## config.mk

```make
export PLATFORM = ihp-sg13g2
export DESIGN_NAME = zled_code_blinker
export DESIGN_NICKNAME = d
export VERILOG_FILES = /design/src/rtl/zled_code_blinker.sv
export SDC_FILE = /design/constraint.sdc
export NUM_CORES = 1
export LEC_CHECK = 0
export BUFFER_PORTS_ARGS = -buffer_cell sg13g2_buf_4
export CAP_MARGIN = 15
export CELL_PAD_IN_SITES_DETAIL_PLACEMENT = 1
export CELL_PAD_IN_SITES_GLOBAL_PLACEMENT = 1
export CORE_AREA = 20 20 121 124
export DETAILED_ROUTE_END_ITERATION = 6
export DIE_AREA = 0 0 141 144
export GPL_ROUTABILITY_DRIVEN = 0
export GPL_TIMING_DRIVEN = 0
export PLACE_DENSITY_LB_ADDON = 0.08
export SLEW_MARGIN = 25
export SYNTH_ARGS = -nofsm -noshare
export SYNTH_HDL_FRONTEND = slang
export SYNTH_SLANG_ARGS = --single-unit
```

## constraint.sdc

```tcl
create_clock -name iClk -period 1.95 [get_ports iClk]
set_input_delay 0 -clock iClk [delete_from_list [all_inputs] [get_ports iClk]]
set_output_delay 0 -clock iClk [all_outputs]
set_load 0.01 [all_outputs]
```

## src/rtl/zled_code_blinker.sv

```systemverilog
// Status LED blinker: plays an accepted code as N blinks followed by a dark gap,
// repeating until a newly buffered code takes over at the end of a gap.
module zled_code_blinker #(
  parameter int CODE_W     = 4,
  parameter int ON_CYCLES  = 12_000_000,
  parameter int OFF_CYCLES = 13_000_000,
  parameter int GAP_CYCLES = 50_000_000
) (
  input  logic              iClk,
  input  logic              iRst,
  input  logic [CODE_W-1:0] iCode,
  input  logic              iCodeValid,
  output logic              oCodeReady,
  output logic              oLed,
  output logic              oBusy,
  output logic              oSeqDone
);

  localparam logic [31:0] ON_LAST  = 32'(ON_CYCLES - 1);
  localparam logic [31:0] OFF_LAST = 32'(OFF_CYCLES - 1);
  localparam logic [31:0] GAP_LAST = 32'(GAP_CYCLES - 1);

  typedef enum logic [1:0] {
    IDLE = 2'd0,
    ON   = 2'd1,
    OFF  = 2'd2,
    GAP  = 2'd3
  } state_t;

  state_t            state;
  logic [31:0]       phase;
  logic [CODE_W-1:0] blinks;
  logic [CODE_W-1:0] active_code;
  logic [CODE_W-1:0] pending_code;
  logic              pending_full;
  logic              accept;
  logic              pending_nonzero;

  assign accept          = iCodeValid && oCodeReady;
  assign pending_nonzero = (pending_code != '0);

  // Accepting a code and consuming the buffer never coincide: a full buffer
  // holds oCodeReady low, so the ordering of the two updates below is moot.
  always_ff @(posedge iClk) begin
    if (iRst) begin
      state        <= IDLE;
      phase        <= '0;
      blinks       <= '0;
      active_code  <= '0;
      pending_code <= '0;
      pending_full <= 1'b0;
      oCodeReady   <= 1'b1;
      oLed         <= 1'b0;
      oBusy        <= 1'b0;
      oSeqDone     <= 1'b0;
    end else begin
      oSeqDone <= 1'b0;
      phase    <= phase + 32'd1;

      if (accept) begin
        pending_code <= iCode;
        pending_full <= 1'b1;
        oCodeReady   <= 1'b0;
      end

      case (state)
        IDLE: begin
          phase <= '0;
          if (pending_full) begin
            active_code  <= pending_code;
            blinks       <= pending_code;
            pending_full <= 1'b0;
            oCodeReady   <= 1'b1;
            state        <= pending_nonzero ? ON : IDLE;
            oLed         <= pending_nonzero;
            oBusy        <= pending_nonzero;
          end
        end

        ON: begin
          if (phase == ON_LAST) begin
            state  <= OFF;
            phase  <= '0;
            blinks <= blinks - 1'b1;
            oLed   <= 1'b0;
          end
        end

        OFF: begin
          if (phase == OFF_LAST) begin
            phase <= '0;
            if (blinks != '0) begin
              state <= ON;
              oLed  <= 1'b1;
            end else begin
              state <= GAP;
            end
          end
        end

        GAP: begin
          if (phase == GAP_LAST) begin
            phase    <= '0;
            oSeqDone <= 1'b1;
            if (pending_full) begin
              active_code  <= pending_code;
              blinks       <= pending_code;
              pending_full <= 1'b0;
              oCodeReady   <= 1'b1;
              state        <= pending_nonzero ? ON : IDLE;
              oLed         <= pending_nonzero;
              oBusy        <= pending_nonzero;
            end else begin
              // No new code waiting: replay the same code from the top.
              blinks <= active_code;
              state  <= ON;
              oLed   <= 1'b1;
            end
          end
        end

        default: begin
          state <= IDLE;
          phase <= '0;
          oLed  <= 1'b0;
          oBusy <= 1'b0;
        end
      endcase
    end
  end

endmodule

```

* After elaboration in Yosys (flattened, before gate mapping)
Cells that the tools add are included.
** Storage, ports and cells
- Flip-flop bits (word level) :: 51
- Input port bits :: 7
- Output and inout bits :: 4
** Cells by class
- $add $sub $neg :: 2
- Equality and inequality tests :: 11
- Multiplexer cells :: 37
- Bitwise gates (word level) :: 1
- Reductions and logical operators :: 11
** Operator list (number)
- 32-bit case mux with 4 select lines :: 1
- 32-bit two-way mux :: 3
- 32-bit by 24-bit equality test with 1-bit output, second input constant :: 2
- 32-bit by 1-bit adder with 32-bit output, second input constant :: 1
- 32-bit by 26-bit equality test with 1-bit output, second input constant :: 1
- 1-bit two-way mux :: 17
- 4-bit two-way mux :: 4
- 4-bit case mux with 3 select lines :: 1
- 2-bit two-way mux :: 5
- 2-bit inequality test, second input constant :: 5
- 2-bit case mux with 4 select lines :: 1
- 4-bit case mux with 2 select lines :: 1
- 4-bit AND reduction :: 2
- 4-bit nonzero test :: 2
- 1-bit case mux with 2 select lines :: 3
- 5-bit AND reduction :: 1
- 2-bit equality test, second input constant :: 2
- 1-bit case mux with 4 select lines :: 1
- 4-bit by 1-bit subtractor with 4-bit output, second input constant :: 1
- 3-bit nonzero test :: 1
- 2-bit by 1-bit equality test with 1-bit output, second input constant :: 1
- 2-bit logical NOT :: 1
- 2-bit AND reduction :: 1
- 2-bit nonzero test :: 1
- 3 further kinds :: 3

* Logic depth before layout (Yosys ltp)
Gate-level depths: netlist of run 1.
- Depth after elaboration :: 5
- Gate-level depth with buffers :: 8
- Depth with buffers taken out :: 6

* Worst setup path after synthesis of run 1
No wires, ideal clock.
- Path type :: reg2reg
- Start :: register phase[24]
- End :: register active_code[0]
- Library setup time :: 0.138 ns
- Data arrival time :: 1.134 ns
- Data required time :: 1.812 ns
- Path slack :: 0.678 ns
- Cell stages (with the launch flop) :: 7
- Clock period less this slack :: 1.272 ns
- Cell sequence :: dfrbpq_1 -> nor4_2 -> nand2_1 -> nor4_2 -> nand3_1 -> a21o_1 -> a221oi_1
** Between the ends
- Word-level cells in the longest chain between the ends :: 3
** Ends and longest elaborated chain
- start, declared :: line 31 : logic [31:0] phase;
- start signal, assigned :: line 58 : phase <= phase + 32'd1;
- 32-bit by 26-bit equality test with 1-bit output :: line 102 : if (phase == GAP_LAST) begin
- 2-bit inequality test (no source line)
- 2-bit AND reduction (no source line)
- end signal, assigned :: line 70 : active_code <= pending_code;
- end signal, assigned :: line 106 : active_code <= pending_code;
- end, declared :: line 33 : logic [CODE_W-1:0] active_code;
Every way passes these cells.
A chain may end at the register's enable or synchronous reset.

* Worst setup path after layout of run 1
- Start :: register phase[12]
- End :: register phase[17]
** Between the ends
- Word-level cells in the longest chain between the ends :: 3
- Elaborated cells on any way between the ends :: 8
** Ends and longest elaborated chain
- 32-bit by 1-bit adder with 32-bit output (tied with other cells) :: line 58
- 32-bit two-way mux, on equally long branches :: line 102, 81, 90
- 32-bit case mux with 4 select lines * :: line 66 : case (state)
Every way passes the cells marked *; elsewhere a longest branch is shown, timed or not.

==> metrics, run 1 <==
diode count 0; vias per inst 5.85; crit end category flip-flop; Setup crit start kind flip-flop; final WL 10100 um; Worst EP arrival 1.88 ns; clock latency on the worst-skew pair 0.24 ns; Congestion Overflow GR 0; placed insts 405; Reg power frac 69.0%; Die Wd 141 um; Max Cap Viol 0; synth-to-layout area growth 17.0%; Tot GR Track Use 7.06%; Antenna Nets Post-Route 0; #FFs+latches synth 51; Seq/Total Area, Yosys 47.4%; Hold WC Path Type primary input to flip-flop; fin crit period 1.77 ns; FMAX 565 MHz; I/O pin count 11; Net Sw Power 0.412 mW; Starting Density 53.2%; clock-pin slew on the worst setup and hold paths 0.05 ns; Metal2 wire length 5930 um; Setup-failing EPs final 0; Final WS setup 0.179 ns; vias in the first global route 2617; Taps Inserted 0; Synth area leader dfrbpq_1; RSZ-0062 raised after global routing false; internal power 1.73 mW; top cells by area, synth dfrbpq_1 47%, nor2_1 6.6%, xor2_1 5.0%; leakage 210 nW; drt first pass iters 4; routed wire length per instance 23.7 um; FF-to-FF End phase[17]; non-filler instance count after layout 428; CP Cell Sequence nand2_1 > or4_1 > nor4_1 > a221oi_1 > o21ai_1 > nor2_1; IO Port Bufs 10; Max Slew Vio Count 0; worst slew pin tran 0.418 ns; CP Class flip-flop to flip-flop; Core Util, Final 62.3%; share of the synthesized area in the top cell type 47.4%; clock share of power 19.5%; CTS tree done; Finished Cell Area 0.00617 sq mm; Rows 26; P per Cell Area 347 mW/mm^2; Sw Ratio 19.2%; initial antenna violation count 0; Clock Tree Buf Depth 2; Synth Cell Area 0.00527 sq mm; post-CTS setup buffer count 0; core area 0.00991 sq mm; Num CTS Buffers 9; Mapped Cells 335; hold path start iCodeValid; H-tree depth 3; max incr delay on CP 0.34 ns; Synth Warn # 1; Final period util 90.8%; fraction of layout cells with a size suffix above 1 6.78%; total power 2.14 mW; TNS Setup 0 ns; reg2reg setup slack 0.18 ns; Metal4 WL post-DR 370 um; area post-placement 0.00586 sq mm; Distinct cells, synth 31; Root Buffer buf_4; area of the die 0.0203 sq mm; via count 2503; Post-route DRC 0; worst-path maximum fanout 4; CTS sink cnt 51; most frequent cells in the layout 51 x dfrbpq_1, 51 x tiehi, 48 x nor2_1, 25 x nand2_1, 21 x a21oi_1; Final #Nets 432; reg2reg start phase[12]; Reg2Reg Depth 6; Worst EP required 2.06 ns; DP Worst Slack 0.160 ns; initial DRC count 121; Max-slew headroom 83.3%; critical path's slowest cell nor4_1; post-synthesis area per instance 15.7 sq um; Peak supply drop 2040 uV; first-pass GRT wire length 16400 um; hold slack 0.0513 ns; Hold Path Stages 4; max-fanout violation count 0; Die Y 144 um; Comb pwr share 11.5%; placed wire-length estimate 7650 um; hold path endpoint oCodeReady; largest net degree at the start of global routing 9; Setup Skew 0.00518 ns; Final Hold Fails 0; routed wl Metal3 3840 um; status complete, no violations
[how the worst max path moves through the flow]
| stage | start | endpoint | slack [ns] | cells after the start |
|---|---|---|---|---|
| after floorplan | phase[24] | active_code[0] | 0.68 | 6 |
| after global placement | phase[0] | phase[23] | 0.19 | 7 |
| after detailed placement | phase[0] | phase[23] | 0.16 | 7 |
| after CTS | phase[0] | phase[23] | 0.14 | 7 |
| after global routing | phase[8] | phase[23] | 0.003 | 6 |
| final | phase[12] | phase[17] | 0.18 | 6 |
[cells by family after synthesis]
logic type	Yosys count	synth area share [%]
DFF	51	47.4
AOI/OAI and AO/OA	55	10.6
buffers and inverters	23	2.89
and+or+nand+nor	173	30.2
other	1	0.138
xor gates and xnor gates	32	8.81
[sequential cells by signal (all words and copies together), names as in the netlist]
register,cells
oLed,1
pending_code,4
active_code,4
phase,32
blinks,4
oBusy,1
oSeqDone,1
oCodeReady,1
state,2
pending_full,1
[per-layer routing]
metal	up-vias	part of all wire (%)	track usage, %
Metal4	0	3.6	0
Metal5	-	0	0
Metal3	46	38	9.54
Metal2	1120	58	19.9
Metal1	1337	-	-
[layout make-up]
| type | instances | area, sq um |
|---|---|---|
| fill | 692 | 3740 |
| multi-input combinational | 260 | 2630 |
| sequential | 51 | 2500 |
| tie | 51 | 370 |
| timing repair buffer | 29 | 365 |
| clock buffer | 9 | 131 |
| buffer | 12 | 90.7 |
| inverter | 11 | 61.7 |
| clock inverter | 5 | 27.2 |
[cell usage after synthesis, drive strengths merged]
master	count
dfrbpq	51
nor2	48
nand2	25
a21oi	22
o21ai	20
nor3	18
xor2	18
nand3	17
xnor2	14
and2	13
buf	12
inv	11
nand2b	9
nand4	9
nor4	8
a221oi	7
nor2b	6
and4	5
a21o	4
nand3b	4
or2	4
or4	4
a22oi	2
and3	2
or3	1
tiehi	1
[power groups by stage]
| stage | combinational, mW | clock (mW) | sequential (mW) |
|---|---|---|---|
| 6_report | 0.247 | 0.417 | 1.48 |
| 3_3_place_gp | 0.216 | 0 | 1.50 |
| 4_1_cts | 0.241 | 0.435 | 1.48 |
| 3_5_place_dp | 0.228 | 0 | 1.50 |
| 5_1_grt | 0.272 | 0.474 | 1.48 |
| 2_1_floorplan | 0.154 | 0 | 1.49 |
[worst max-delay path, delay by kind of cell (launching register included)]
| kind | cells | cell delay (ns) |
|---|---|---|
| flip-flops | 1 | 0.22 |
| AO/OA/AOI/OAI | 2 | 0.60 |
| AND/OR/NAND/NOR | 4 | 0.83 |
[repair_timing]
action,CTS,global route
hold buffers,9,0
resized for setup,0,1
endpoints found under the hold margin,5,0
setup endpoints to repair,0,3
No activity file was read; power rests on OpenSTA's default activity.
==> run 2: changes to the inputs <==
- CORE_AREA: 20 20 121 124 -> 25 25 126 129
- DIE_AREA: 0 0 141 144 -> 0 0 151 154
- PLACE_DENSITY: not set -> 0.95
- PLACE_DENSITY_LB_ADDON: 0.08 -> not set
==> run 2 against run 1 <==
Combinational power grew 8.1%; highest routed layer is now Metal5; clock skew grew 0.0044 ns; first-iteration DRC count grew 77%; largest cell class unchanged.
==> metrics, run 2 (synthesized netlist as in run 1, its figures left out) <==
Peak supply drop 3600 uV (was 2040 uV); vias per inst 6.45 (was 5.85); Core Util, Final 60.2% (was 62.3%); area of the die 0.0233 sq mm (was 0.0203 sq mm); final WL 12000 um (was 10100 um); Antenna Nets Post-Route 0 (unchanged); most flop-heavy register phase (unchanged); Post-route DRC 0 (unchanged); drt first pass iters 4 (unchanged); Root Buffer buf_4 (unchanged); crit end category flip-flop (unchanged); max-fanout violation count 0 (unchanged); vias in the first global route 2732 (was 2617); hold path endpoint oCodeReady (unchanged); Clock Tree Buf Depth 2 (unchanged); max incr delay on CP 0.32 ns (was 0.34 ns); CTS tree done (unchanged); hold path start iCodeValid (unchanged); synth-to-layout area growth 16.8% (was 17.0%); initial antenna violation count 0 (unchanged); Die Wd 151 um (was 141 um); initial DRC count 214 (was 121); CP Cell Sequence and4_1 > buf_2 > nand4_1 > nor4_1 > nor2b_1 > o21ai_1 > nor2_1 (was nand2_1 > or4_1 > nor4_1 > a221oi_1 > o21ai_1 > nor2_1); clock-pin slew on the worst setup and hold paths 0.05 ns (about the same); Worst EP required 2.06 ns (about the same); fraction of layout cells with a size suffix above 1 6.54% (was 6.78%); highest routing layer actually used Metal5 (was Metal4); Setup Skew 0.00957 ns (was 0.00518 ns); Metal2 wire length 6460 um (was 5930 um); status complete, no violations (unchanged); Metal4 WL post-DR 1170 um (was 370 um); first-pass GRT wire length 19000 um (was 16400 um); Worst EP arrival 1.83 ns (was 1.88 ns); placed insts 405 (unchanged); total power 2.17 mW (was 2.14 mW); TNS Setup 0 ns (unchanged); FMAX 582 MHz (was 565 MHz); H-tree depth 3 (unchanged); area post-placement 0.00586 sq mm (unchanged); Max Slew Vio Count 0 (unchanged); Starting Density 51.5% (was 53.2%); via count 2760 (was 2503); FF-to-FF End phase[12] (was phase[17]); P per Cell Area 352 mW/mm^2 (was 347 mW/mm^2); Congestion Overflow GR 0 (unchanged); worst slew pin tran 0.376 ns (was 0.418 ns); Setup-failing EPs final 0 (unchanged); CP Class flip-flop to flip-flop (unchanged); post-CTS setup buffer count 0 (unchanged); most frequent cells in the layout 51 x dfrbpq_1, 51 x tiehi, 48 x nor2_1, 25 x nand2_1, 21 x a21oi_1 (unchanged); Finished Cell Area 0.00616 sq mm (was 0.00617 sq mm); reg2reg start phase[0] (was phase[12]); I/O pin count 11 (unchanged); Taps Inserted 0 (unchanged); Hold WC Path Type primary input to flip-flop (unchanged); core area 0.0102 sq mm (was 0.00991 sq mm); Tot GR Track Use 7.40% (was 7.06%); Final Hold Fails 0 (unchanged); Die Y 154 um (was 144 um); clock latency on the worst-skew pair 0.24 ns (about the same); Num CTS Buffers 9 (unchanged); largest net degree at the start of global routing 9 (unchanged); reg2reg setup slack 0.23 ns (was 0.18 ns); Max-slew headroom 85.0% (was 83.3%); diode count 0 (unchanged); IO Port Bufs 10 (unchanged); cell family with most CP delay simple AND/OR/NAND/NOR gates (unchanged); max reg flops 32 (unchanged); routed wl Metal3 4280 um (was 3840 um); leakage 233 nW (was 210 nW); number of gates resized after CTS 0 (unchanged); routed wire length per instance 28.0 um (was 23.7 um); Hold Path Stages 4 (unchanged); CTS sink cnt 51 (unchanged); Setup crit start kind flip-flop (unchanged); Buf/Inv on CP 1 (was 0); Max Cap Viol 0 (unchanged); placed wire-length estimate 8450 um (was 7650 um); Final #Nets 432 (unchanged); RSZ-0062 raised after global routing false (unchanged); non-filler instance count after layout 428 (unchanged); Reg2Reg Depth 7 (was 6); Rows 27 (was 26); Final period util 88.1% (was 90.8%); worst-path maximum fanout 8 (was 4); critical path's slowest cell nor4_1 (unchanged); fin crit period 1.72 ns (was 1.77 ns)
-- run 2: cell count changes in the layout (fill, tap and decap cells not counted) --
cell    change
nor4_2      -1
nor4_1      +1
-- run 2: cell type report --
cell class / count / area, sq um
multi-input cells: 260 / 2620
fillers: 693 / 4080
flip-flops and latches: 51 / 2500
clock buffers: 9 / 131
inverters: 11 / 61.7
tie cells: 51 / 370
repair buffers: 29 / 365
clock inverters: 5 / 27.2
plain buffers: 12 / 90.7
-- run 2: metrics by stage --
stage | setup slack [ns] | hold WS [ns]
6_report | 0.232 | 0.0618
4_1_cts | 0.211 | 0.0394
3_5_place_dp | 0.229 | 0.193
2_1_floorplan | 0.678 | 0.109
5_1_grt | 0.00169 | 0.0535
3_3_place_gp | 0.291 | 0.179
-- run 2: layer usage --
metal,track usage [%],vias to the layer above
Metal1,-,1345
Metal2,20.7,1275
Metal5,0,-
Metal3,9.24,136
Metal4,0.935,4
-- run 2: worst reg2reg max path, stage by stage (launching register included) --
cell and delay (ns):
dfrbpq_1 0.24, and4_1 0.16, buf_2 0.13, nand4_1 0.16
nor4_1 0.32, nor2b_1 0.22, o21ai_1 0.28, nor2_1 0.10
-- run 2: power breakdown --
part           switching, mW  internal, mW
Sequential            0.0233          1.46
Combinational          0.172        0.0950
Clock                  0.243         0.178
Total                  0.439          1.73
-- run 2: how the worst max path moves through the flow --
stage               startpoint              to  slack (ns)  depth (start not counted)
floorplan            phase[24]  active_code[0]        0.68                          6
global placement      phase[0]       phase[23]        0.29                          7
detailed placement    phase[0]       phase[12]        0.23                          7
CTS                   phase[0]       phase[12]        0.21                          7
global route         phase[28]       phase[12]       0.002                          6
finish                phase[0]       phase[12]        0.23                          7
-- run 2: what timing repair did --
action	4_1_cts	5_1_grt
endpoints found under the hold margin	5	0
endpoints found under the setup margin	0	0
hold buffers	9	0
==> run 3: changes to the inputs <==
- BUFFER_PORTS_ARGS: -buffer_cell sg13g2_buf_4 -> not set
- CORE_AREA: 25 25 126 129 -> 25 25 125 128
- DIE_AREA: 0 0 151 154 -> 0 0 150 153
- DONT_BUFFER_PORTS: not set -> 1
- TNS_END_PERCENT: not set -> 5
==> run 3 against run 2 <==
Register-to-register slack hardly changed; largest cell class unchanged; via count is 4.5% lower; largest power group unchanged; critical path type unchanged; highest routed layer is now Metal4; design area is 2.1% lower; core utilization is 1.6 points higher; power is 0.55% lower; setup slack better by 0.0032 ns.
==> metrics, run 3 (synthesized netlist as in run 1, its figures left out) <==
status complete, no violations (unchanged); Global Route Metal4 Usage 0.157% (was 0.935%); grt Metal2 use 21.1% (was 20.7%); post-CTS setup buffer count 0 (unchanged); Net Sw Power 0.439 mW (about the same); IO Port Bufs 0 (was 10); placed wire-length estimate 8010 um (was 8450 um); Tot GR Track Use 7.03% (was 7.40%); hold path start iCodeValid (unchanged); Worst EP arrival 1.83 ns (about the same); max-fanout violation count 0 (unchanged); Reg2Reg Depth 6 (was 7); Sw Ratio 20.4% (was 20.2%); vias per inst 6.29 (was 6.45); CP Class flip-flop to flip-flop (unchanged); first-pass GRT wire length 18000 um (was 19000 um); worst slew pin tran 0.403 ns (was 0.376 ns); Core Util, Final 61.8% (was 60.2%); I/O pin count 11 (unchanged); crit end category flip-flop (unchanged); Starting Density 54.0% (was 51.5%); max reg flops 32 (unchanged); leakage 210 nW (was 233 nW); number of gates resized after CTS 0 (unchanged); clock-pin slew on the worst setup and hold paths 0.06 ns (was 0.05 ns); fin crit period 1.71 ns (was 1.72 ns); hold_buf cts 10 (was 9); Max Cap Viol 0 (unchanged); CP Cell Sequence nor4_2 > nand2_1 > nor4_2 > a221oi_1 > o21ai_1 > nor2_1 (was and4_1 > buf_2 > nand4_1 > nor4_1 > nor2b_1 > o21ai_1 > nor2_1); Crit path top cell by count nor4_2; initial DRC count 238 (was 214); max incr delay on CP 0.39 ns (was 0.32 ns); reg2reg start phase[24] (was phase[0]); most flop-heavy register phase (unchanged); H-tree depth 3 (unchanged); CTS tree done (unchanged); FMAX 583 MHz (was 582 MHz); clock latency on the worst-skew pair 0.25 ns (was 0.24 ns); P per Cell Area 357 mW/mm^2 (was 352 mW/mm^2); drt first pass iters 4 (unchanged); Setup-failing EPs final 0 (unchanged); Setup crit start kind flip-flop (unchanged); final WL 11300 um (was 12000 um); Crit. Startpoint phase[24] (was phase[0]); Num CTS Buffers 9 (unchanged); fraction of layout cells with a size suffix above 1 4.30% (was 6.54%); Taps Inserted 0 (unchanged); Reg power frac 68.6% (was 68.2%); initial antenna violation count 0 (unchanged); Die Wd 150 um (was 151 um); Congestion Overflow GR 0 (unchanged); Max Slew Vio Count 0 (unchanged); routed wire length per instance 27.0 um (was 28.0 um); Fill cells 684 (was 693); Die Y 153 um (was 154 um); Final #Nets 423 (was 432); clock share of power 20.1% (was 19.5%); synth-to-layout area growth 14.3% (was 16.8%); TNS Setup 0 ns (unchanged); area of the die 0.0230 sq mm (was 0.0233 sq mm); hold path endpoint pending_code[3] (was oCodeReady); Setup Skew 0.0135 ns (was 0.00957 ns); Final Hold Fails 0 (unchanged); Final period util 87.9% (was 88.1%); Antenna Nets Post-Route 0 (unchanged); core area 0.00977 sq mm (was 0.0102 sq mm); Max-slew headroom 83.9% (was 85.0%); Clock Tree Buf Depth 2 (unchanged); total power 2.16 mW (was 2.17 mW); GR Util Metal3 8.21% (was 9.24%); most frequent cells in the layout 51 x dfrbpq_1, 51 x tiehi, 48 x nor2_1, 25 x nand2_1, 21 x a21oi_1 (unchanged); worst-path maximum fanout 8 (unchanged); Root Buffer buf_4 (unchanged); Hold WC Path Type primary input to flip-flop (unchanged); Post-route DRC 0 (unchanged); Comb pwr share 11.3% (was 12.3%); Most Crowded Layer GR Metal2 (unchanged); internal power 1.72 mW (was 1.73 mW); Worst EP required 2.06 ns (about the same); Rows 26 (was 27); critical path's slowest cell nor4_2 (was nor4_1); vias in the first global route 2594 (was 2732); Hold Path Stages 3 (was 4); diode count 0 (unchanged); FF-to-FF End phase[17] (was phase[12]); CTS sink cnt 51 (unchanged); via count 2635 (was 2760); Peak supply drop 3300 uV (was 3600 uV); largest net degree at the start of global routing 9 (unchanged); reg2reg setup slack 0.24 ns (was 0.23 ns); RSZ-0062 raised after global routing false (unchanged)
[run 3: cell count changes in the layout (fill, tap and decap cells not counted), sizes merged]
cell,before,now
dlygate4sd3,9,10
buf,41,31
[run 3: how the worst max path moves through the flow]
stage | to
detailed placement | phase[17]
global placement | phase[12]
finish | phase[17]
floorplan | active_code[0]
global route | phase[17]
CTS | phase[17]
[run 3: worst max-delay path: cells and delay by family, from the launching register on]
family,cells,cell delay [ns]
AOI/OAI and AO/OA,2,0.53
DFF,1,0.23
and+or+nand+nor,4,0.82
[run 3: cell type report]
cell class / count / area [sq um] / share of cell area (%)
plain buffers: 12 / 90.7 / 1.50
clock buffers: 9 / 131 / 2.17
clock inverters: 5 / 27.2 / 0.451
inverters: 11 / 61.7 / 1.02
multi-input cells: 260 / 2620 / 43.4
flip-flops and latches: 51 / 2500 / 41.4
tie cells: 51 / 370 / 6.14
repair buffers: 20 / 236 / 3.91
[run 3: stage by stage]
| step | setup WS [ns] | instances | instance area (sq um) | hold slack (ns) |
|---|---|---|---|---|
| after floorplan | 0.678 | 385 | 5640 | 0.109 |
| after global placement | 0.283 | 385 | 5640 | 0.112 |
| after detailed placement | 0.248 | 395 | 5710 | 0.117 |
| after CTS | 0.219 | 419 | 6030 | 0.0153 |
| after global routing | 0.0364 | 419 | 6030 | 0.00400 |
| final | 0.236 | 419 | 6030 | 0.0122 |
[run 3: routing by layer]
layer | part of all wire (%) | wire, um
Metal2 | 60 | 6750
Metal4 | 6.8 | 765
Metal3 | 34 | 3820
Metal5 | 0 | 0
[run 3: power by group through the flow]
stage               sequential, mW  combinational [mW]  clock [mW]
floorplan                     1.49               0.154           0
global placement              1.50               0.194           0
detailed placement            1.50               0.216           0
CTS                           1.48               0.232       0.427
global route                  1.48               0.269       0.483
finish                        1.48               0.243       0.433
